File: config.mk
export PLATFORM = ihp-sg13g2
export DESIGN_NAME = uart_tx_buffer
export DESIGN_NICKNAME = d
export VERILOG_FILES = /design/src/rtl/uart_pkg.sv /design/src/rtl/byte_fifo.sv /design/src/rtl/uart_tx_buffer.sv
export SDC_FILE = /design/constraint.sdc
export NUM_CORES = 1
export LEC_CHECK = 0
export BUFFER_PORTS_ARGS = -buffer_cell sg13g2_buf_2
export CAP_MARGIN = 15
export CELL_PAD_IN_SITES_DETAIL_PLACEMENT = 0
export CELL_PAD_IN_SITES_GLOBAL_PLACEMENT = 1
export CORE_MARGIN = 24
export CORE_UTILIZATION = 45
export DETAILED_ROUTE_END_ITERATION = 7
export HOLD_SLACK_MARGIN = 0.06
export PLACE_DENSITY_LB_ADDON = 0.1
export SYNTH_ARGS = -nofsm -noshare
export SYNTH_HDL_FRONTEND = slang
export SYNTH_SLANG_ARGS = --single-unit
File: constraint.sdc
create_clock -name clock -period 2.15 [get_ports clock]
set_input_delay 0.215 -clock clock [delete_from_list [all_inputs] [get_ports clock]]
set_output_delay 0.215 -clock clock [all_outputs]
set_load 0.1 [all_outputs]
File: src/rtl/uart_pkg.sv
// Shared constants for the UART transmit path: FSM state encoding and the
// ASCII control bytes used by optional CR/LF expansion.
package uart_pkg;

  localparam logic [1:0] ST_IDLE       = 2'd0;
  localparam logic [1:0] ST_SEND       = 2'd1;
  localparam logic [1:0] ST_WAIT_BUSY  = 2'd2;
  localparam logic [1:0] ST_WAIT_READY = 2'd3;

  localparam logic [7:0] ASCII_CR = 8'h0D;
  localparam logic [7:0] ASCII_LF = 8'h0A;

  typedef logic [7:0] byte_t;

endpackage

File: src/rtl/byte_fifo.sv
// Circular byte FIFO, DEPTH entries (power of two, >= 2). A push into a full
// FIFO is accepted only when a pop happens on the same edge.
module byte_fifo
  import uart_pkg::*;
#(
  parameter int DEPTH = 16
) (
  input  logic                     clock,
  input  logic                     reset,
  input  logic                     push,
  input  byte_t                    push_data,
  input  logic                     pop,
  output byte_t                    data,
  output logic                     full,
  output logic                     empty,
  output logic [$clog2(DEPTH):0]   count
);

  localparam int AW = $clog2(DEPTH);
  localparam logic [AW:0] FULL_CNT = (AW + 1)'(DEPTH);

  byte_t         mem [DEPTH];
  logic [AW-1:0] rd_ptr;
  logic [AW-1:0] wr_ptr;
  logic [AW:0]   count_q;
  logic          do_pop;
  logic          do_push;

  assign do_pop  = pop & ~empty;
  assign do_push = push & (~full | do_pop);

  // Pointers wrap for free because DEPTH is a power of two.
  always_ff @(posedge clock) begin
    if (reset) begin
      rd_ptr  <= '0;
      wr_ptr  <= '0;
      count_q <= '0;
    end else begin
      if (do_push) wr_ptr <= wr_ptr + 1'b1;
      if (do_pop)  rd_ptr <= rd_ptr + 1'b1;
      case ({do_push, do_pop})
        2'b10:   count_q <= count_q + 1'b1;
        2'b01:   count_q <= count_q - 1'b1;
        default: count_q <= count_q;
      endcase
    end
  end

  always_ff @(posedge clock) begin
    if (do_push) mem[wr_ptr] <= push_data;
  end

  assign data  = mem[rd_ptr];
  assign full  = (count_q == FULL_CNT);
  assign empty = (count_q == '0);
  assign count = count_q;

endmodule

File: src/rtl/uart_tx_buffer.sv
// Byte buffer feeding a UART transmitter through a trigger/tx_ready handshake.
// Define UART_TX_BUFFER_CRLF_EN to expand each LF into CR followed by LF.
//
// state         | meaning
// IDLE          | waiting for data and an idle transmitter; pops head byte
// SEND          | one-cycle trigger with write_data valid
// WAIT_BUSY     | waiting for the transmitter to report busy
// WAIT_READY    | waiting for the transmitter to return idle
module uart_tx_buffer
  import uart_pkg::*;
#(
  parameter int DEPTH = 16
) (
  input  logic                     clock,
  input  logic                     reset,
  input  logic                     push,
  input  logic [7:0]               push_data,
  input  logic                     clear_overflow,
  output logic                     full,
  output logic                     empty,
  output logic [$clog2(DEPTH):0]   count,
  output logic                     overflow,
  output logic                     trigger,
  output logic [7:0]               write_data,
  input  logic                     tx_ready
);

  logic [1:0] state;
  logic [1:0] state_nxt;
  logic       pop;
  logic       load;
  byte_t      load_data;
  byte_t      head;
  logic       drop;

  byte_fifo #(.DEPTH(DEPTH)) u_fifo (
    .clock     (clock),
    .reset     (reset),
    .push      (push),
    .push_data (push_data),
    .pop       (pop),
    .data      (head),
    .full      (full),
    .empty     (empty),
    .count     (count)
  );

`ifdef UART_TX_BUFFER_CRLF_EN
  logic send_cr;
  logic cr_sent;

  // An LF stays at the head of the FIFO while its CR is on the wire.
  always_ff @(posedge clock) begin
    if (reset)        cr_sent <= 1'b0;
    else if (send_cr) cr_sent <= 1'b1;
    else if (pop)     cr_sent <= 1'b0;
  end
`endif

  always_comb begin
    state_nxt = state;
    pop       = 1'b0;
    load      = 1'b0;
    load_data = head;
`ifdef UART_TX_BUFFER_CRLF_EN
    send_cr   = 1'b0;
`endif
    case (state)
      ST_IDLE: begin
        if (!empty && tx_ready) begin
          load      = 1'b1;
          state_nxt = ST_SEND;
`ifdef UART_TX_BUFFER_CRLF_EN
          if (head == ASCII_LF && !cr_sent) begin
            load_data = ASCII_CR;
            send_cr   = 1'b1;
          end else begin
            pop = 1'b1;
          end
`else
          pop = 1'b1;
`endif
        end
      end
      ST_SEND:       state_nxt = ST_WAIT_BUSY;
      ST_WAIT_BUSY:  if (!tx_ready) state_nxt = ST_WAIT_READY;
      ST_WAIT_READY: if (tx_ready) state_nxt = ST_IDLE;
      default:       state_nxt = ST_IDLE;
    endcase
  end

  always_ff @(posedge clock) begin
    if (reset) begin
      state      <= ST_IDLE;
      write_data <= 8'h00;
    end else begin
      state <= state_nxt;
      if (load) write_data <= load_data;
    end
  end

  // A dropping push wins over a simultaneous clear.
  assign drop = push & full & ~pop;

  always_ff @(posedge clock) begin
    if (reset)               overflow <= 1'b0;
    else if (drop)           overflow <= 1'b1;
    else if (clear_overflow) overflow <= 1'b0;
  end

  assign trigger = (state == ST_SEND);

endmodule

==> results of run 1 <==
## power by group through the flow
stage / Sequential (mW) / Clock, mW / Combinational (mW)
2_1_floorplan: 4.59 / 0 / 0.888
3_3_place_gp: 4.45 / 0 / 1.32
3_5_place_dp: 4.46 / 0 / 1.33
4_1_cts: 4.43 / 3.23 / 1.35
5_1_grt: 4.45 / 3.35 / 1.43
6_report: 4.42 / 3.19 / 1.33
## worst register-to-register path, stage delays in order, from the launching register on
cell      delay, ps
dfrbpq_1        200
nor2_2          130
and2_1          150
o21ai_1         190
nor2b_1         610
mux2_1          290
## final cells by class
class | instances | area, sq um | share of cell area, %
clock buffers | 49 | 1500 | 9.44
repair buffers | 83 | 757 | 4.75
multi-input cells | 295 | 5050 | 31.7
clock inverters | 8 | 43.5 | 0.273
inverters | 5 | 29.0 | 0.182
tie cells | 152 | 1100 | 6.92
flip-flops and latches | 152 | 7450 | 46.7
## path summary, 6_finish.rpt
| check | slack [ps] | from | end |
|---|---|---|---|
| hold / removal | 110 | tx_ready | state[0] |
| setup / recovery | 450 | u_fifo.count[1] | empty |
| hold reg to reg | 300 | write_data[4] | write_data[4] |
| setup reg to reg | 460 | state[1] | u_fifo.mem[1][2] |
## what timing repair did
action	CTS	global route
hold endpoints to repair	11	0
hold buffers	7	0
setup buffers	0	0
## cell usage in the layout, fill, tap and decap left out, types with 2 or more instances in the layout
| cell | Yosys | layout |
|---|---|---|
| nand3_1 | 15 | 15 |
| mux2_1 | 132 | 132 |
| xor2_1 | 4 | 4 |
| nor2_1 | 20 | 20 |
| tiehi | 1 | 152 |
| nand2_1 | 23 | 23 |
| buf_2 | 15 | 32 |
| inv_1 | 4 | 12 |
| nor3_1 | 7 | 7 |
| dlygate4sd3_1 | 0 | 7 |
| o21ai_1 | 6 | 6 |
| or2_1 | 2 | 2 |
| buf_8 | 0 | 35 |
| buf_1 | 33 | 42 |
| nand4_1 | 3 | 3 |
| nor2b_1 | 10 | 10 |
| nand2b_1 | 4 | 4 |
| buf_16 | 0 | 16 |
| dfrbpq_1 | 152 | 152 |
| xnor2_1 | 4 | 4 |
| and3_1 | 2 | 2 |
| a21oi_1 | 14 | 14 |
| mux4_1 | 40 | 40 |
## synthesized netlist by cell type, drive strengths merged
library cell / n
nor4: 2
nand2b: 4
and3: 2
nand3b: 1
o21ai: 6
nor3: 7
dfrbpq: 152
or2: 2
mux2: 132
nand4: 3
tiehi: 1
nand2: 24
nor2: 21
xor2: 4
mux4: 40
nand3: 15
and2: 1
or4: 1
xnor2: 4
inv: 5
a21oi: 15
or3: 1
nor2b: 10
buf: 55
## metal layers
| layer | track usage [%] | up-vias |
|---|---|---|
| Metal2 | 15.5 | 1987 |
| Metal4 | 0 | 0 |
| Metal3 | 10.9 | 37 |
| Metal5 | 0 | - |
| Metal1 | - | 2300 |
## flip-flops by register name (all words and copies together) (netlist names)
name,flops
u_fifo.mem,128
write_data,8
u_fifo.count,5
u_fifo.rd_ptr,4
u_fifo.wr_ptr,4
state,2
overflow,1
## cells by family after synthesis
family	count (synthesis)	synth area share (%)
multiplexers	172	30.1
flip-flops	152	57.2
AND/OR/NAND/NOR	94	6.29
buffers and inverters	60	3.89
AO/OA/AOI/OAI	21	1.51
XOR/XNOR	8	0.893
other	1	0.0558
==> flow_summary.ini, run 1 <==
[synth]
synthesis.area_sq_um = 13000
synth_area_leaders = dfrbpq_1, mux2_1, mux4_1, buf_1, nand2_1
ys_ff_latch = 152
synth_top_area_share_pct = 57.2
synth_top_cell_by_area = dfrbpq_1
synth.avg_cell_area_sq_um = 25.6
ys_warn_count = 1
syn-instance-count = 508
yosysUniqueCellTypes = 31
synth_seq_area_share_pct = 57.2

[critical_path]
crit_chain = nor4_2, nand2_1, buf_1, inv_1, buf_2
critPathRequiredTime_ps = 1930
startpoint_type = register
slowest_delay_ps = 250
crit_type = register to output pin
worstPathMaxFanout = 8
cp-end-kind = output pin
crit_family = buffers and inverters
arrival_ps = 1480
slowest_stage = buf_2
worstSetupPathDepth = 5
critical_path_buf_inv_count = 3
ff2ff_path_depth = 5

[timing]
max_freq_mhz = 588
fanout_violations = 1
finalClockSkew_ps = 5.06
fin_setup_tns_ps = 0
min_period_ps = 1700
tightest_slew_ps = 703
rsz0062_at_grt = no
hold_viol = 0
finalMaxSlewViolations = 0
timing.final.ws_setup_ps = 451
hold_ws_ps = 109
finalSetupViolations = 0
relSlewSlack_pct = 71.9
finalCritPeriodShare_pct = 79.0

[power_and_ir_drop]
clock_power_share_pct = 35.7
p_int_mw = 7.08
pwr-share-comb_pct = 14.8
vdd_drop_max_uv = 4150
leakage_nw = 880
p_sw_mw = 1.86
switching_share_pct = 20.8
pwr_density_cell_nw_per_um2 = 561
total_power_mw = 8.94
pwr-share-seq_pct = 49.4

[min_path]
hold_depth = 3
hold_class = input pin to register

[drt]
highest_layer = Metal4
routed-wl-metal4_um = 175
metal2_length_um = 11900
vias = 4324
viasPerCell = 5.81
dr.pass1.iters = 4
wl_per_cell_um = 30.3
wl_metal3_um = 10500
wl_um = 22500
dr.first_iter.drc_count = 147
drc = 0
antenna_left = 0

[placed_design]
io_buffers = 29
dpl_cell_area_sq_um = 14300
dpl.cell_count = 680
dpl_worst_slack_ps = 443
routabilityCongestion = 0.501
dp_hpwl_um = 16500

[cells_and_area]
area_growth_pct = 22.5
diodes = 0
final_area_sq_um = 15900
drive_gt1_share_pct = 11.8
finalNonFillerCells = 744
postLayoutCoreUtil_pct = 56.4
nNetsFinal = 751
fill_cells = 1421

[cts]
clk_path_buf_depth = 3
cts_tree = done
cts_resized = 0
clk_root_buffer_cell = buf_8
clkSlewWorstSetupHoldPaths_ps = 30
clk_latency_ps = 370
cts.sinks = 152
cts_buffers = 49
htreeDepth = 5

[floorplan]
die_height_um = 218
rows = 44
die-area_sq_um = 47500
start_util_pct = 46.0
taps = 0
dieWidth_um = 218
io_pins = 30
core_sq_um = 28300

[global_routing]
overflow = 0
grt_pass1_wl_um = 34800
grt_use_total_pct = 6.49
grt_max_degree = 17
antenna_found_initial = 0
grt_pass1_vias = 4815

[status]
outcome = finished, violations left
violations = fanout limit

[flow_run]
maxCapViolCount = 0
Power figures use the tool's default switching activity.
==> run 2: changes to the inputs <==
==> constraint.sdc (replaced) <==
create_clock -name clock -period 1.37 [get_ports clock]
set_input_delay 0.137 -clock clock [delete_from_list [all_inputs] [get_ports clock]]
set_output_delay 0.137 -clock clock [all_outputs]
set_load 0.1 [all_outputs]
==> run 2 against run 1 <==
  * The flow still finishes with violations (fanout limit)
  * Sequential power increased by 55%
  * Die area unchanged
  * Sequential cell count stayed put
  * Global-route usage increased by 0.17 points
  * Design area increased by 4.2%
  * Critical path depth rose by 1
  * Cell count up 5.4%
  * Via count is 2.9% higher
  * Clock-buffer cell count stayed put
  * Worst setup slack worse by 350 ps
  * Utilization is 2.4 points higher
  * Critical path type is now register to register
  * Largest cell class unchanged
  * Largest power group unchanged
==> flow_summary.ini, run 2 (synthesis gave the netlist of run 1 again) <==
[status]
outcome = finished, violations left
violations = fanout limit

[timing]
finalMaxSlewViolations = 0
finalCritPeriodShare_pct = 92.9
finalClockSkew_ps = 6.39
finalSetupViolations = 0
tightest_slew_ps = 431
fanout_violations = 1
fin_setup_tns_ps = 0
hold_viol = 0
relSlewSlack_pct = 82.8
max_freq_mhz = 786
min_period_ps = 1270

[floorplan]
dieWidth_um = 218
io_pins = 30
die-area_sq_um = 47500
taps = 0
die_height_um = 218
start_util_pct = 46.0
rows = 44
core_sq_um = 28300

[cts]
cts_tree = done
cts_buffers = 49
clk_path_buf_depth = 3
clkSlewWorstSetupHoldPaths_ps = 20
clk_root_buffer_cell = buf_8
cts.sinks = 152
htreeDepth = 5
clk_latency_ps = 370

[critical_path]
crit_type = register to register
critPathRequiredTime_ps = 1620
arrival_ps = 1520
worstPathMaxFanout = 8
startpoint_type = register
cp-end-kind = register

[cells_and_area]
nNetsFinal = 791
final_cell_mix = tiehi, dfrbpq_1, mux2_1
final_common_cell = tiehi
area_growth_pct = 27.6
multi_input_area_sq_um = 5100
drive_gt1_share_pct = 17.2
fill_cells = 1386
regMostFlops = u_fifo.mem
ff_latch_area_sq_um = 7450
diodes = 0
largest_reg_flops = 128

[power_and_ir_drop]
total_power_mw = 14.2
pwr_density_cell_nw_per_um2 = 853
vdd_drop_max_uv = 6690
leakage_nw = 853

[global_routing]
grt_pass1_vias = 4990
grt_max_degree = 17
grt_pass1_wl_um = 35700
grt_use_total_pct = 6.66
antenna_found_initial = 0
overflow = 0

[drt]
viasPerCell = 5.68
antenna_left = 0
dr.pass1.iters = 4
wl_um = 23300
vias = 4451
wl_per_cell_um = 29.7
drc = 0
dr.first_iter.drc_count = 150

[placed_design]
io_buffers = 29
routabilityCongestion = 0.491
dp_hpwl_um = 16800

[min_path]
hold_class = input pin to register

[flow_run]
maxCapViolCount = 0
## run 2: layout make-up
class	instances	share of cell area (%)
Sequential cell	152	44.9
Tie cell	152	6.65
Timing Repair Buffer	123	8.14
Clock inverter	8	0.262
Clock buffer	49	9.06
Inverter	5	0.273
Multi-Input combinational cell	295	30.7
## run 2: path summary, 6_finish.rpt
kind / slack, ps / end / start / cells past startpoint
max: 100 / u_fifo.mem[11][0] / state[1] / 6
min: 130 / state[0] / tx_ready / 4
min reg2reg: 300 / write_data[6] / write_data[6] / 2
max reg2reg: 100 / u_fifo.mem[11][0] / state[1] / 6
## run 2: layer usage
layer / global-route usage (%) / part of all wire [%] / wire length, um / up-vias
Metal4: 0.0919 / 0.63 / 146 / 0
Metal3: 11.4 / 47 / 11000 / 20
Metal1: - / - / - / 2385
Metal2: 15.6 / 52 / 12200 / 2046
Metal5: 0 / 0 / 0 / -
## run 2: repair_timing
| action | 4_1_cts | 5_1_grt |
|---|---|---|
| endpoints found under the setup margin | 67 | 73 |
| resized for setup | 8 | 14 |
| setup buffers | 2 | 3 |
| pin swaps | 2 | 7 |
| endpoints found under the hold margin | 26 | 0 |
| hold buffers | 9 | 0 |
## run 2: where the power goes
part | switching, mW | internal (mW) | total (mW)
combinational | 1.24 | 1.06 | 2.30
sequential | 0.170 | 6.70 | 6.87
clock | 1.52 | 3.48 | 4.99
total | 2.93 | 11.2 | 14.2
## run 2: critical path: stages (launching register included)
cell	delay (ps)
dfrbpq_1	180
nor2_2	60
buf_1	110
nand2_1	150
a21oi_2	200
nand2_2	260
mux2_1	190
## run 2: through the flow
| stage | std cells | hold slack (ps) | setup WS (ps) | utilization (%) | instance area, sq um |
|---|---|---|---|---|---|
| floorplan | 659 | 277 | -34.4 | - | 14300 |
| global placement | 713 | 289 | -127 | 52.1 | 14700 |
| detailed placement | 713 | 292 | -130 | 52.1 | 14700 |
| CTS | 781 | 106 | 11.7 | 58.3 | 16500 |
| global route | 784 | 132 | -22.9 | 58.7 | 16600 |
| finish | 784 | 131 | 97.8 | 58.7 | 16600 |
==> run 3: changes to the inputs <==
--- a/config.mk
+++ b/config.mk
@@ -14,6 +14,7 @@
 export DETAILED_ROUTE_END_ITERATION = 7
 export HOLD_SLACK_MARGIN = 0.06
 export PLACE_DENSITY_LB_ADDON = 0.1
+export REMOVE_ABC_BUFFERS = 1
 export SYNTH_ARGS = -nofsm -noshare
 export SYNTH_HDL_FRONTEND = slang
 export SYNTH_SLANG_ARGS = --single-unit
==> run 3 against run 2 <==
  * The run still ends with fanout limit unresolved
  * Maximum frequency is 1.2% lower
  * Non-clock buffer count is 4 lower
  * Via count is 0.56% lower
  * Design area is 0.68% lower
  * Register-to-register slack worse by 20 ps
  * Global-route usage is 0.085 points lower
  * Critical path depth is 1 higher
  * Utilization is 0.40 points lower
  * First-iteration DRC count is 6.7% higher
  * Clock skew is 1.7 ps lower
  * Worst hold slack hardly changed
==> flow_summary.ini, run 3 (synthesis gave the netlist of run 1 again) <==
[cells_and_area]
nNetsFinal = 787
final_cell_mix = dfrbpq_1, tiehi, mux2_1
regMostFlops = u_fifo.mem
largest_reg_flops = 128
drive_gt1_share_pct = 15.8
fill_cells = 1405
area_growth_pct = 26.7
diodes = 0
finalNonFillerCells = 780

[critical_path]
reg2reg_to = overflow
regToRegStartpoint = u_fifo.count[0]
crit_chain = nor4_2, buf_2, nand2_2, inv_4, nand3_1, a21oi_1, dlygate4sd3_1
crit_end = overflow
ff2ff_path_depth = 7
slowest_stage = dlygate4sd3_1
worstPathMaxFanout = 5
critPathLaunch = u_fifo.count[0]
crit_type = register to register
arrival_ps = 1540
startpoint_type = register
crit_family = buffers and inverters
critPathRequiredTime_ps = 1620
critical_path_buf_inv_count = 3
worstSetupPathDepth = 7
rrSetupSlack_ps = 80
slowest_delay_ps = 370
cp-end-kind = register

[floorplan]
dieWidth_um = 218
die_height_um = 218
rows = 44
die-area_sq_um = 47500
core_sq_um = 28300
io_pins = 30
start_util_pct = 46.0
taps = 0

[placed_design]
io_buffers = 29
dpl_worst_slack_ps = -163
dpl.cell_count = 712
routabilityCongestion = 0.498
dp_hpwl_um = 16700

[cts]
clkSlewWorstSetupHoldPaths_ps = 30
clk_path_buf_depth = 3
cts_tree = done
cts.sinks = 152
clk_latency_ps = 370
cts_buffers = 49
clk_root_buffer_cell = buf_8
htreeDepth = 5

[status]
violations = fanout limit
outcome = finished, violations left

[power_and_ir_drop]
vdd_drop_max_uv = 7850
pwr-share-seq_pct = 48.2
p_int_mw = 11.3
leakage_nw = 854
p_sw_mw = 2.94
clock_power_share_pct = 35.1
pwr_density_cell_nw_per_um2 = 862
pwr-share-comb_pct = 16.7
switching_share_pct = 20.7

[drt]
drc = 0
vias = 4426
dr.first_iter.drc_count = 160
routed-wl-metal4_um = 210
wl_um = 22900
viasPerCell = 5.67
antenna_left = 0
wl_metal3_um = 10700
wl_per_cell_um = 29.4
dr.pass1.iters = 4
metal2_length_um = 12100

[global_routing]
grt_max_degree = 17
grt_use_total_pct = 6.57
antenna_found_initial = 0
overflow = 0
grt_pass1_wl_um = 35200
grt_pass1_vias = 4950

[timing]
finalClockSkew_ps = 4.69
timing.final.ws_setup_ps = 82.4
finalSetupViolations = 0
relSlewSlack_pct = 81.6
finalCritPeriodShare_pct = 94.0
tightest_slew_ps = 460
fanout_violations = 1
hold_viol = 0
max_freq_mhz = 777
hold_ws_ps = 131
finalMaxSlewViolations = 0
min_period_ps = 1290

[min_path]
hold_class = input pin to register

[flow_run]
maxCapViolCount = 0
==> run 3: layout make-up <==
class                      instances  area [sq um]  area share [%]
clock buffer                      49          1500            9.12
clock inverter                     8          43.5           0.264
inverter                           5          38.1           0.231
multi-input combinational        295          5080            30.8
sequential                       152          7450            45.2
tie                              152          1100            6.69
timing repair buffer             119          1280            7.74
==> run 3: power by group through the flow <==
stage | registers, mW | logic (mW) | clock network, mW
after global placement | 6.89 | 2.31 | 0
after floorplan | 7.31 | 1.22 | 0
after detailed placement | 6.91 | 2.33 | 0
final | 6.85 | 2.38 | 4.99
after global routing | 6.89 | 2.55 | 5.26
after CTS | 6.86 | 2.37 | 5.03
==> run 3: how the worst min path moves through the flow <==
stage	start	endpoint	slack (ps)	cells past startpoint
2_1_floorplan	reset	overflow	190	1
3_3_place_gp	overflow	overflow	290	2
3_5_place_dp	write_data[0]	write_data[0]	290	2
4_1_cts	tx_ready	state[0]	110	4
5_1_grt	tx_ready	state[0]	140	4
6_report	tx_ready	state[0]	130	4
==> run 3: timing repair <==
item	4_1_cts	5_1_grt
setup buffers	1	3
hold buffers	9	0
pin swaps	2	3
endpoints found under the hold margin	25	0
setup endpoints to repair	30	86
gates resized for setup	8	7
==> run 3: per-layer routing <==
layer	share of wire, %	up-vias	GRT usage, %
Metal1	-	2381	-
Metal2	53	2026	15.4
Metal3	47	19	11.2
Metal4	0.92	0	0.0368
Metal5	0	-	0
==> run 3: worst reg2reg max path, stage delays in order (launching register included) <==
cell and delay [ps]:
dfrbpq_1 180, nor4_2 160, buf_2 120, nand2_2 100
inv_4 70, nand3_1 110, a21oi_1 80, dlygate4sd3_1 370
==> run 3: through the flow <==
step | cell area (sq um) | utilization (%) | setup TNS, ps | power [mW]
floorplan | 13600 | - | -37170 | 8.53
global placement | 14700 | 52.0 | -1410 | 9.21
detailed placement | 14700 | 52.0 | -1650 | 9.24
CTS | 16400 | 58.2 | 0 | 14.3
global route | 16500 | 58.3 | -3.77 | 14.7
finish | 16500 | 58.3 | 0 | 14.2
